## src/rtl/aurora_rx_deframer.sv

```systemverilog
// rtl/aurora_rx_deframer.sv - Aurora RX deframer: header hunt, payload forwarding, XOR checksum, status counters
module aurora_rx_deframer #(
  parameter int          MAX_LEN  = 1024,
  parameter logic [15:0] HDR_MARK = 16'hA5A5
) (
  input  logic        user_clk,
  input  logic        rst_n,
  input  logic        channel_up_i,
  input  logic [31:0] fifo_dat_i,
  input  logic        fifo_empty_i,
  output logic        fifo_rd_o,
  output logic [31:0] pkt_dat_o,
  output logic        pkt_vld_o,
  input  logic        pkt_rdy_i,
  output logic        pkt_sop_o,
  output logic        pkt_eop_o,
  output logic        pkt_done_o,
  output logic        pkt_bad_o,
  output logic [15:0] pkt_cnt_o,
  output logic [15:0] err_cnt_o
);

  localparam logic [15:0] MAX_LEN_W = 16'(MAX_LEN);

  typedef enum logic [1:0] {
    HUNT    = 2'd0,
    PAYLOAD = 2'd1,
    TRAILER = 2'd2
  } state_t;

  state_t      r_state;
  state_t      w_state_nxt;
  logic [15:0] r_remaining;
  logic [15:0] w_remaining_nxt;
  logic [15:0] r_len;
  logic [15:0] w_len_nxt;
  logic [31:0] r_csum;
  logic [31:0] w_csum_nxt;
  logic        r_done;
  logic        w_done_nxt;
  logic        r_bad;
  logic        w_bad_nxt;
  logic [15:0] r_pkt_cnt;
  logic [15:0] r_err_cnt;
  logic        w_pkt_inc;
  logic        w_err_inc;
  logic        w_avail;
  logic        w_hdr_ok;

  assign w_avail  = ~fifo_empty_i & channel_up_i;
  assign w_hdr_ok = (fifo_dat_i[31:16] == HDR_MARK) &&
                    (fifo_dat_i[15:0] != 16'd0) &&
                    (fifo_dat_i[15:0] <= MAX_LEN_W);

  // Payload is forwarded straight from the FIFO head with no extra latency.
  assign pkt_dat_o  = fifo_dat_i;
  assign pkt_vld_o  = (r_state == PAYLOAD) & w_avail;
  assign pkt_sop_o  = pkt_vld_o & (r_remaining == r_len);
  assign pkt_eop_o  = pkt_vld_o & (r_remaining == 16'd1);
  assign pkt_done_o = r_done;
  assign pkt_bad_o  = r_bad;
  assign pkt_cnt_o  = r_pkt_cnt;
  assign err_cnt_o  = r_err_cnt;

  always_comb begin
    fifo_rd_o = 1'b0;
    case (r_state)
      HUNT, TRAILER: fifo_rd_o = w_avail;
      PAYLOAD:       fifo_rd_o = pkt_vld_o & pkt_rdy_i;
      default:       fifo_rd_o = 1'b0;
    endcase
  end

  always_comb begin
    w_state_nxt     = r_state;
    w_remaining_nxt = r_remaining;
    w_len_nxt       = r_len;
    w_csum_nxt      = r_csum;
    w_done_nxt      = 1'b0;
    w_bad_nxt       = 1'b0;
    w_pkt_inc       = 1'b0;
    w_err_inc       = 1'b0;
    if (!channel_up_i) begin
      // Losing the channel mid-packet aborts it as a bad packet.
      if (r_state != HUNT) begin
        w_state_nxt = HUNT;
        w_done_nxt  = 1'b1;
        w_bad_nxt   = 1'b1;
        w_pkt_inc   = 1'b1;
        w_err_inc   = 1'b1;
      end
    end else begin
      case (r_state)
        HUNT: begin
          if (fifo_rd_o) begin
            if (w_hdr_ok) begin
              w_remaining_nxt = fifo_dat_i[15:0];
              w_len_nxt       = fifo_dat_i[15:0];
              w_csum_nxt      = 32'd0;
              w_state_nxt     = PAYLOAD;
            end else begin
              w_err_inc = 1'b1;
            end
          end
        end
        PAYLOAD: begin
          if (fifo_rd_o) begin
            w_csum_nxt      = r_csum ^ fifo_dat_i;
            w_remaining_nxt = r_remaining - 16'd1;
            if (r_remaining == 16'd1) begin
              w_state_nxt = TRAILER;
            end
          end
        end
        TRAILER: begin
          if (fifo_rd_o) begin
            w_done_nxt  = 1'b1;
            w_bad_nxt   = (fifo_dat_i != r_csum);
            w_pkt_inc   = 1'b1;
            w_err_inc   = (fifo_dat_i != r_csum);
            w_state_nxt = HUNT;
          end
        end
        default: begin
          w_state_nxt = HUNT;
        end
      endcase
    end
  end

  always_ff @(posedge user_clk) begin
    if (!rst_n) begin
      r_state     <= HUNT;
      r_remaining <= 16'd0;
      r_len       <= 16'd0;
      r_csum      <= 32'd0;
      r_done      <= 1'b0;
      r_bad       <= 1'b0;
      r_pkt_cnt   <= 16'd0;
      r_err_cnt   <= 16'd0;
    end else begin
      r_state     <= w_state_nxt;
      r_remaining <= w_remaining_nxt;
      r_len       <= w_len_nxt;
      r_csum      <= w_csum_nxt;
      r_done      <= w_done_nxt;
      r_bad       <= w_bad_nxt;
      // Each counter saturates on its own, even when both bump together.
      if (w_pkt_inc && (r_pkt_cnt != 16'hFFFF)) begin
        r_pkt_cnt <= r_pkt_cnt + 16'd1;
      end
      if (w_err_inc && (r_err_cnt != 16'hFFFF)) begin
        r_err_cnt <= r_err_cnt + 16'd1;
      end
    end
  end

endmodule
```

## config.mk

```make
export PLATFORM = ihp-sg13g2
export DESIGN_NAME = aurora_rx_deframer
export DESIGN_NICKNAME = d
export VERILOG_FILES = /design/src/rtl/aurora_rx_deframer.sv
export SDC_FILE = /design/constraint.sdc
export NUM_CORES = 1
export LEC_CHECK = 0
export BUFFER_PORTS_ARGS = -buffer_cell sg13g2_buf_2
export CAP_MARGIN = 20
export CORE_ASPECT_RATIO = 0.7
export CORE_UTILIZATION = 50
export CTS_CLUSTER_SIZE = 4
export DETAILED_ROUTE_END_ITERATION = 12
export PLACE_DENSITY_LB_ADDON = 0.12
export SLEW_MARGIN = 10
export SYNTH_ARGS = -nofsm -noshare
export SYNTH_HDL_FRONTEND = slang
export SYNTH_SLANG_ARGS = --single-unit
```

## constraint.sdc

```tcl
create_clock -name user_clk -period 1.6 [get_ports user_clk]
set_input_delay 0.24 -clock user_clk [delete_from_list [all_inputs] [get_ports user_clk]]
set_output_delay 0.24 -clock user_clk [all_outputs]
set_load 0.005 [all_outputs]
```

==> results.md, run 1 <==
- Final Skew: approximately 5.5 ps
- Synthesized cell area: roughly 11,000 µm²
- Rel. slew slack: 85.0%
- Detailed Route WL: 27.1 mm
- Cts hold-fix bufs: 0
- Slew @ Worst Pin: roughly 380 ps
- Mean Syn Cell Area: 14.8 µm²
- Non-Filler Instances: between 1,000 and 1,500
- CTS Buf Count: 17
- Well Taps: 0
- Clock power share: ~39%
- Total power: ~6000 µW
- Register area: 4900 µm²
- GRT Residual Overflow: 0
- Area grow syn2layout: 28.9%
- # diodes: 0
- Worst VDD drop: ~11,000 µV
- CORE AREA: ~22,000 µm²
- Hold Path Class: in -> reg
- Cell variety after synth: 36
- Register area share after synthesis: between 40% and 50%
- # setup viols final: 15
- Drt pass-1 iters: 4
- DR iter-0 viols: roughly 370
- Cell Pwr Density: around 410 nW/µm²
- Crit Path Category: reg -> reg
- End of the worst register-to-register path: err_cnt_o[4]
- Gr usage total: approximately a tenth
- Number of I/O port buffers: between 100 and 150
- Hold_sp: channel_up_i
- Status: finished, violations left
- CTS Sinks: 100
- Worst R2R Start: r_csum[25]
- Net Sw Power: just under 1000 µW
- Yosys top cell by area: dfrbpq_1
- Combinational share of power: 4.9%
- Finished Cell Area: 14,700 µm²
- Yosys warns: 1
- Pins over their fanout limit: 1
- Routed via count: roughly 6,000
- Internal Power: ~5000 µW
- Crit-path max FO: 7
- Crit. Startpoint: r_csum[25]
- # fillers: approximately 1,200
- Clock Tree Buf Depth: 2
- Static leakage: about 0.56 µW
- Slew Limit Fails: 0
- RSZ-0062 raised after global routing: yes
- Total of max-cap violations: 0
- Worst Slack Setup Final: -80.4 ps
- Remaining DRCs: 0
- H-Tree Depth: 4
- Worst Setup EP: err_cnt_o[4]
- Final-report hold violation count: 0
- Area of the multi-input gates: about 5800 µm²
- Synthesis-stage register bit count: 100
- Switching share of power: between 10% and 20%
- Initial antenna violation count: 0
- Root Buffer: buf_8
- Routed vias/inst: about 5.7
- Min cycle time layout: around 1700 ps
- F_max: between 500 and 600 MHz
- Most frequent cells in the layout: 130 x buf_2, 130 x buf_1, 100 x tiehi
- Worst-path clk slew: approximately 30 ps
- Largest net degree at the start of global routing: 17
- Die span in x: approximately 220 µm
- Setup crit end kind: flip-flop
- Crit path arrival time: between 1500 and 2000 ps
- Place WS: -262 ps
- WL/cell: around 25 µm
- Die area: roughly 35,000 µm²
- Die Y: about 160 µm
- Initial core utilization: slightly above 50%
- R2R setup slack: -80 ps
- Post-route ant nets: 0
- First-pass GRT wire length: ~42 mm
- Tcrit/Tclk final: 105%
- Syn Inst Count: between 700 and 800
- Post-DP HPWL: between 20 and 25 mm
- WP data required: 1780 ps
- Core Rows: 33
- CTS tree: built
- Share of layout cells above drive strength 1: between 10% and 20%
- # IOs: 107
- Sequential Power Share: 56.5%
- Violated checks: max-fanout violations, negative setup slack
- Largest cells by area after synthesis: dfrbpq_1 43%, nor2_1 5.4%, o21ai_1 5.4%, nor2b_1 4.7%, a21oi_1 4.5%
- Vias in the first global route: 6,362
- Synth top area share: between 40 and 50%
- R2R cell count: 10
- CP startpoint kind: flip-flop
- Gpl congestion: 0.516
- Setup TNS: -781 ps
- Cells after DPL: 1,051
- Dpl cell area: 13,600 µm²
- Worst skew pair latency: roughly 300 ps
- Final net count: roughly 1,100
layout make-up:
class / instances / share of cell area (%)
multi-input cells: 565 / 39.2
flip-flops and latches: 100 / 33.4
repair buffers: 274 / 16.3
clock buffers: 17 / 5.10
tie cells: 100 / 4.94
inverters: 19 / 0.704
clock inverters: 12 / 0.445
registers in the layout (all words and copies together) (netlist names):
signal / flops
pkt_done_o: 1
pkt_cnt_o: 16
pkt_bad_o: 1
r_remaining: 16
r_state: 2
err_cnt_o: 16
r_len: 16
r_csum: 32
cell usage after synthesis:
cell type / n
and2_1: 41
tiehi: 1
and4_1: 4
nand2b_1: 9
o21ai_1: 68
buf_8: 9
buf_2: 6
xnor2_1: 22
mux2_1: 24
dfrbpq_1: 100
nor4_1: 24
and4_2: 1
xor2_1: 8
a21oi_2: 7
a21oi_1: 56
nand2_1: 67
a221oi_1: 3
buf_1: 60
mux2_2: 1
nand4_1: 12
and3_1: 8
or2_1: 2
nor3_1: 13
nor2b_2: 1
a21o_1: 6
or3_1: 5
nand3b_1: 4
or4_1: 5
inv_1: 19
nor2b_1: 59
nor4_2: 3
nand3_1: 16
nor3_2: 2
a22oi_1: 9
buf_4: 8
nor2_1: 85
timing repair:
item                       in CTS  in global routing
setup buffers                   5                  4
pin swaps                       8                 19
gates resized for setup        12                 20
setup endpoints to repair       8                 71
how the worst min path moves through the flow:
stage | to | slack [ps] | cells after the start
6_report | r_state[0] | 160 | 3
3_3_place_gp | r_len[12] | 280 | 1
2_1_floorplan | r_len[11] | 260 | 1
4_1_cts | r_state[0] | 140 | 3
3_5_place_dp | r_len[15] | 280 | 1
5_1_grt | r_state[0] | 130 | 3
critical path, stage by stage (launching register included):
cell and delay [ps]:
dfrbpq_1 180, buf_2 80, nor2b_2 90, nor4_2 140, nand4_1 160, or4_1 310
buf_1 110, o21ai_1 120, buf_4 160, a21oi_2 70, mux2_1 140
kinds of logic after synthesis:
| group | share of synthesized area, % |
|---|---|
| buf+inv | 8.08 |
| flops | 43.0 |
| simple gates | 28.4 |
| xor+xnor | 3.82 |
| mux | 3.99 |
| compound gates | 12.7 |
| other cells | 0.0637 |
routing by layer:
layer / wire length (µm) / GRT usage, % / share of wire, %
Metal5: 27 / 0.0204 / 0.10
Metal4: 608 / 0.126 / 2.2
Metal2: 13700 / 24.4 / 51
Metal3: 12800 / 17.9 / 47
metrics by stage:
step / utilization [%] / hold slack, ps
final: 65.4 / 156
after global routing: 65.4 / 130
after CTS: 64.8 / 135
after detailed placement: 60.6 / 280
after global placement: 60.6 / 279
after floorplan: - / 265
power groups by stage:
stage          Combinational, µW  Sequential [µW]  Clock [µW]
2_1_floorplan                136             3420           0
3_3_place_gp                 280             3420           0
3_5_place_dp                 286             3420           0
4_1_cts                      290             3390        2350
5_1_grt                      330             3390        2450
6_report                     297             3390        2320
No activity file was read; power rests on OpenSTA's default activity.
==> run 2: changes to the inputs <==
--- a/config.mk
+++ b/config.mk
@@ -8,6 +8,7 @@
 export BUFFER_PORTS_ARGS = -buffer_cell sg13g2_buf_2
 export CAP_MARGIN = 20
 export CORE_ASPECT_RATIO = 0.7
+export CORE_MARGIN = 25
 export CORE_UTILIZATION = 50
 export CTS_CLUSTER_SIZE = 4
 export DETAILED_ROUTE_END_ITERATION = 12
==> constraint.sdc (replaced) <==
create_clock -name user_clk -period 1.7 [get_ports user_clk]
set_input_delay 0.255 -clock user_clk [delete_from_list [all_inputs] [get_ports user_clk]]
set_output_delay 0.255 -clock user_clk [all_outputs]
set_load 0.005 [all_outputs]
==> run 2 against run 1 <==
Compared with the run above: the run ends with max-fanout violations unresolved; flip-flop and latch count did not move; clock power down 6%; combinational power decreased by 15%; clock skew up 2.2 ps; count of clock-buffer cells in the layout unchanged; routed wire length shrank 2.8%; power decreased by 6.5%; critical path type is now reg -> out; critical endpoint is now pkt_sop_o; largest power group unchanged.
==> results.md, run 2 (synthesized netlist as in run 1, its figures left out) <==
- Status: finished, violations left (unchanged)
- Violated checks: max-fanout violations (was max-fanout violations, negative setup slack)
- Min Hold Slack: 156 ps (about the same)
- Die area: 40,600 µm² (was 34,800 µm²)
- Share of layout cells above drive strength 1: 16.5% (was 18.4%)
- Detailed Route WL: 26.3 mm (was 27.1 mm)
- Final Core Density: 62.6% (was 65.4%)
- Most common cell after layout, fill and taps aside: buf_2
- Tcrit/Tclk final: 93.7%
- Final-report hold violation count: 0 (unchanged)
- Drt pass-1 iters: 5 (was 4)
- Post-route ant nets: 0 (unchanged)
- CP peak stage delay: 180 ps (was 310 ps)
- Reg with most FFs: r_csum (unchanged)
- Cts hold-fix bufs: 0 (unchanged)
- WP data required: 1440 ps (was 1780 ps)
- Worst VDD drop: 13,400 µV (was 10,700 µV)
- Crit-path cells: buf_1 > xor2_1 > nor4_2 > nand4_1 > nor4_2 > buf_2 (was buf_2 > nor2b_2 > nor4_2 > nand4_1 > or4_1 > buf_1 > o21ai_1 > buf_4 > a21oi_2 > mux2_1)
- Post-DP HPWL: 21.5 mm (was 21.6 mm)
- Top layer in use: Metal4 (was Metal5)
- Area grow syn2layout: 23.3% (was 28.9%)
- WL Metal4: 545 µm (was 608 µm)
- Setup TNS: 0 ps (was -781 ps)
- Min cycle time layout: around 1600 ps
- CTS tree: built (unchanged)
- DR iter-0 viols: 328 (was 373)
- Largest net degree at the start of global routing: 17 (unchanged)
- Metal3 WL: 12.7 mm (was 12.8 mm)
- Routed vias/inst: 5.65 (was 5.67)
- Cell Pwr Density: 399 nW/µm² (was 409 nW/µm²)
- CTS Buf Count: 17 (unchanged)
- Metal2 wire length: 13.1 mm (was 13.7 mm)
- Slew Limit Fails: 0 (unchanged)
- Final Skew: 7.65 ps (was 5.46 ps)
- Routed via count: 5,811 (was 6,166)
- Total power: 5610 µW (was 6000 µW)
- # setup viols final: 0 (was 15)
- Remaining DRCs: 0 (unchanged)
- Hold Path Class: in -> reg (unchanged)
- Clock Tree Buf Depth: 2 (unchanged)
- Root Buffer: buf_8 (unchanged)
- Die span in x: 230 µm (was 215 µm)
- Gpl congestion: 0.535 (was 0.516)
- H-Tree Depth: 4 (unchanged)
- Slew @ Worst Pin: 447 ps (was 377 ps)
- Max FFs per register: 32 (unchanged)
- Crit-path max FO: 5 (was 7)
- Die Y: 176 µm (was 161 µm)
- GRT Residual Overflow: 0 (unchanged)
- CTS Sinks: 100 (unchanged)
- Vias in the first global route: 6,002 (was 6,362)
- F_max: 628 MHz
- Crit path arrival time: 1340 ps (was 1860 ps)
- WL/cell: 25.6 µm (was 24.9 µm)
- Static leakage: 0.598 µW (was 0.560 µW)
- Most frequent cells in the layout: 123 x buf_2, 100 x dfrbpq_1, 100 x tiehi (was 130 x buf_2, 130 x buf_1, 100 x tiehi)
- Final net count: 1,056 (was 1,114)
- CP startpoint kind: flip-flop (unchanged)
- Critical path's slowest cell: dfrbpq_1 (was or4_1)
- First-pass GRT wire length: 40.5 mm (was 42.3 mm)
- CORE AREA: 22,500 µm² (unchanged)
- Setup crit end kind: primary output (was flip-flop)
- Worst-path clk slew: 30 ps (about the same)
- Pins over their fanout limit: 1 (unchanged)
- Gr usage total: 8.51% (was 10.5%)
- # IOs: 107 (unchanged)
- # diodes: 0 (unchanged)
- Well Taps: 0 (unchanged)
- Worst skew pair latency: 300 ps (about the same)
- Initial core utilization: 50.8% (unchanged)
- Cell mode on critical path: nor4_2
- Core Rows: 33 (unchanged)
- Rel. slew slack: 82.2% (was 85.0%)
- Total of max-cap violations: 0 (unchanged)
- Initial antenna violation count: 0 (unchanged)
- Crit Path Category: reg -> out (was reg -> reg)
- Number of I/O port buffers: 106 (unchanged)
run 2: cell type report:
class	count	area, µm²
clock inverters	12	65.3
multi-input cells	565	5620
inverters	19	103
clock buffers	17	749
fillers	1198	8390
repair buffers	216	1900
tie cells	100	726
flip-flops and latches	100	4900
run 2: power by group:
group / internal (µW) / total (µW) / switching, µW
Clock: 1430 / 2170 / 737
Combinational: 96.2 / 253 / 157
Sequential: 3190 / 3190 / 2.42
run 2: final timing paths:
check,startpoint,to,slack (ps),depth (start not counted)
worst min-delay path,channel_up_i,r_state[0],160,3
worst min register to register,r_len[14],r_len[14],290,1
worst max-delay path,r_remaining[5],pkt_sop_o,110,6
worst max register to register,r_csum[1],err_cnt_o[4],150,8
run 2: critical path, delay by kind of cell (launching register included):
| kind | cells | cell delay [ps] |
|---|---|---|
| xor gates and xnor gates | 1 | 140 |
| buffers and inverters | 2 | 260 |
| DFF | 1 | 180 |
| and+or+nand+nor | 3 | 460 |
run 2: what timing repair did:
action / in CTS / in global routing
endpoints found under the hold margin: 0 / 0
setup endpoints to repair: 2 / 18
pin swaps: 0 / 7
setup buffers: 0 / 2
gates resized for setup: 3 / 3
run 2: layer usage:
metal | GRT usage [%] | up-vias
Metal5 | 0 | -
Metal4 | 0 | 0
Metal3 | 14.9 | 121
Metal2 | 19.7 | 2621
Metal1 | - | 3069
run 2: per-stage QoR:
| step | setup slack, ps | std cells | cell area, µm² |
|---|---|---|---|
| after floorplan | 232 | 867 | 12100 |
| after global placement | -173 | 998 | 13200 |
| after global routing | -25.9 | 1029 | 14100 |
| after CTS | 3.65 | 1027 | 14000 |
| after detailed placement | -149 | 998 | 13200 |
| final | 107 | 1029 | 14100 |
==> run 3: changes to the inputs <==
--- a/config.mk
+++ b/config.mk
@@ -13,6 +13,7 @@
 export CTS_CLUSTER_SIZE = 4
 export DETAILED_ROUTE_END_ITERATION = 12
 export PLACE_DENSITY_LB_ADDON = 0.12
+export REMOVE_ABC_BUFFERS = 1
 export SLEW_MARGIN = 10
 export SYNTH_ARGS = -nofsm -noshare
 export SYNTH_HDL_FRONTEND = slang
==> run 3 against run 2 <==
Compared with the run above: the run still ends with max-fanout violations unresolved; clock power about the same; setup slack worse by 35 ps; register-to-register slack got worse by 80 ps; global-route usage up 0.10 points; count of clock-buffer cells in the layout stayed put; core utilization decreased by 0.31 points; worst hold slack got worse by 8.3 ps; critical path depth is 2 higher; critical path type is now reg -> reg; critical endpoint is now err_cnt_o[4]; highest routed layer is now Metal5.
==> results.md, run 3 (synthesized netlist as in run 1, its figures left out) <==
- Most common cell after layout, fill and taps aside: buf_2 (unchanged)
- Reg with most FFs: r_csum (unchanged)
- Root Buffer: buf_8 (unchanged)
- RSZ-0062 raised after global routing: no
- Post-DP HPWL: 21.3 mm (was 21.5 mm)
- Slew Limit Fails: 0 (unchanged)
- Hold_sp: channel_up_i (unchanged)
- End of the worst register-to-register path: err_cnt_o[4] (unchanged)
- CORE AREA: 22,500 µm² (unchanged)
- Critical path's slowest cell: or4_1 (was dfrbpq_1)
- Tcrit/Tclk final: 95.8% (was 93.7%)
- Total power: 5600 µW (was 5610 µW)
- Combinational share of power: 4.5% (about the same)
- Routed via count: 5,832 (was 5,811)
- First-pass GRT wire length: 40.6 mm (was 40.5 mm)
- Largest net degree at the start of global routing: 17 (unchanged)
- H-Tree Depth: 4 (unchanged)
- Net Sw Power: 891 µW (was 896 µW)
- Crit-path leading delay family: simple AND/OR/NAND/NOR gates (unchanged)
- CTS Buf Count: 17 (unchanged)
- Min Hold Slack: 148 ps (was 156 ps)
- Vias in the first global route: 6,028 (was 6,002)
- Gr usage total: 8.61% (was 8.51%)
- Violated checks: max-fanout violations (unchanged)
- Number of I/O port buffers: 106 (unchanged)
- Remaining DRCs: 0 (unchanged)
- Area grow syn2layout: 22.7% (was 23.3%)
- Worst-path clk slew: 30 ps (about the same)
- WP buf/inv: 1 (was 2)
- Min cycle time layout: 1630 ps (was 1590 ps)
- Routed vias/inst: 5.73 (was 5.65)
- Well Taps: 0 (unchanged)
- Die Y: 176 µm (unchanged)
- Final-report hold violation count: 0 (unchanged)
- Max FFs per register: 32 (unchanged)
- Clock power share: 38.6% (about the same)
- R2R cell count: 8 (unchanged)
- Initial antenna violation count: 0 (unchanged)
- Gpl congestion: 0.522 (was 0.535)
- Crit-path cells: nor2b_1 > nor4_1 > nand4_1 > or4_1 > o21ai_1 > buf_8 > a21oi_1 > mux2_1 (was buf_1 > xor2_1 > nor4_2 > nand4_1 > nor4_2 > buf_2)
- Initial core utilization: 50.8% (unchanged)
- Cell Pwr Density: 400 nW/µm² (was 399 nW/µm²)
- Worst VDD drop: 15,300 µV (was 13,400 µV)
- Internal Power: 4710 µW (about the same)
- Drt pass-1 iters: 4 (was 5)
- Sequential Power Share: 56.9% (about the same)
- Clock Tree Buf Depth: 2 (unchanged)
- WP data required: 1890 ps (was 1440 ps)
- Setup TNS: 0 ps (unchanged)
- Hold Path End: r_state[0] (unchanged)
- Switching share of power: 15.9% (was 16.0%)
- # diodes: 0 (unchanged)
- Crit. Startpoint: r_csum[30] (was r_remaining[5])
- Slew @ Worst Pin: 378 ps (was 447 ps)
- CTS tree: built (unchanged)
- Setup crit end kind: flip-flop (was primary output)
- Share of layout cells above drive strength 1: 16.5% (about the same)
- Hold Path Class: in -> reg (unchanged)
- Rel. slew slack: 84.9% (was 82.2%)
- Crit path arrival time: 1820 ps (was 1340 ps)
- Status: finished, violations left (unchanged)
- CP peak stage delay: 290 ps (was 180 ps)
- Final Skew: 12.4 ps (was 7.65 ps)
- Most frequent cells in the layout: 117 x buf_2, 100 x dfrbpq_1, 100 x tiehi (was 123 x buf_2, 100 x dfrbpq_1, 100 x tiehi)
- Die area: 40,600 µm² (unchanged)
- Worst skew pair latency: 300 ps (about the same)
- # setup viols final: 0 (unchanged)
- Post-route ant nets: 0 (unchanged)
- R2R setup slack: 70 ps (was 150 ps)
- Worst R2R Start: r_csum[30] (was r_csum[1])
- DR iter-0 viols: 283 (was 328)
- Hold Path Cell Cnt: 3 (unchanged)
- CTS Sinks: 100 (unchanged)
- Pins over their fanout limit: 1 (unchanged)
- Static leakage: 0.597 µW (was 0.598 µW)
- # IOs: 107 (unchanged)
- GRT Residual Overflow: 0 (unchanged)
- Total of max-cap violations: 0 (unchanged)
- Cts hold-fix bufs: 0 (unchanged)
- Crit-path max FO: 7 (was 5)
- Core Rows: 33 (unchanged)
- F_max: 614 MHz (was 628 MHz)
- WL/cell: 25.9 µm (was 25.6 µm)
- Finished Cell Area: 14,000 µm² (was 14,100 µm²)
- Final net count: 1,045 (was 1,056)
- CP startpoint kind: flip-flop (unchanged)
- Crit Path Category: reg -> reg (was reg -> out)
- Detailed Route WL: 26.4 mm (was 26.3 mm)
- Dpl cell area: 13,100 µm² (was 13,200 µm²)
- Die span in x: 230 µm (unchanged)
## run 3: area by class of cell
class	instances	area, µm²
Multi-Input combinational cell	565	5630
Tie cell	100	726
Clock buffer	17	749
Timing Repair Buffer	205	1820
Inverter	19	105
Clock inverter	12	65.3
Sequential cell	100	4900
Fill cell	1225	8460
## run 3: worst reg2reg max path: cells and delay by family, from the launching register on
family,cells,stage delay (ps)
simple gates,4,830
compound gates,2,240
buf+inv,1,130
flops,1,180
mux,1,140
## run 3: layer usage
layer | vias up | global-route usage [%] | wire, µm
Metal1 | 3054 | - | -
Metal4 | 8 | 0.0216 | 664
Metal5 | - | 0.0336 | 69
Metal3 | 127 | 14.5 | 12300
Metal2 | 2643 | 20.5 | 13300
## run 3: stage by stage
step           cells  setup WS, ps  utilization, %
2_1_floorplan    784          -325               -
3_3_place_gp     986         -98.5            58.3
3_5_place_dp     987          -195            58.3
4_1_cts         1016          12.5            62.0
5_1_grt         1018          1.44            62.3
6_report        1018          71.7            62.3
## run 3: power groups by stage
stage / registers (µW) / logic [µW] / clock network (µW)
floorplan: 3220 / 92.1 / 0
global placement: 3220 / 241 / 0
detailed placement: 3220 / 244 / 0
CTS: 3190 / 245 / 2200
global route: 3190 / 280 / 2290
finish: 3190 / 252 / 2160
## run 3: worst max path at each step
stage,cells past startpoint,endpoint,slack (ps)
after floorplan,7,r_remaining[10],-320
after global placement,8,err_cnt_o[13],-100
after detailed placement,12,r_csum[29],-200
after CTS,6,pkt_sop_o,10
after global routing,6,pkt_sop_o,1
final,8,err_cnt_o[4],70
## run 3: what timing repair did
| action | CTS | global route |
|---|---|---|
| resized for setup | 1 | 10 |
| pin swaps | 0 | 3 |
| endpoints found under the hold margin | 0 | 0 |
| endpoints found under the setup margin | 1 | 22 |
| setup buffers | 0 | 2 |
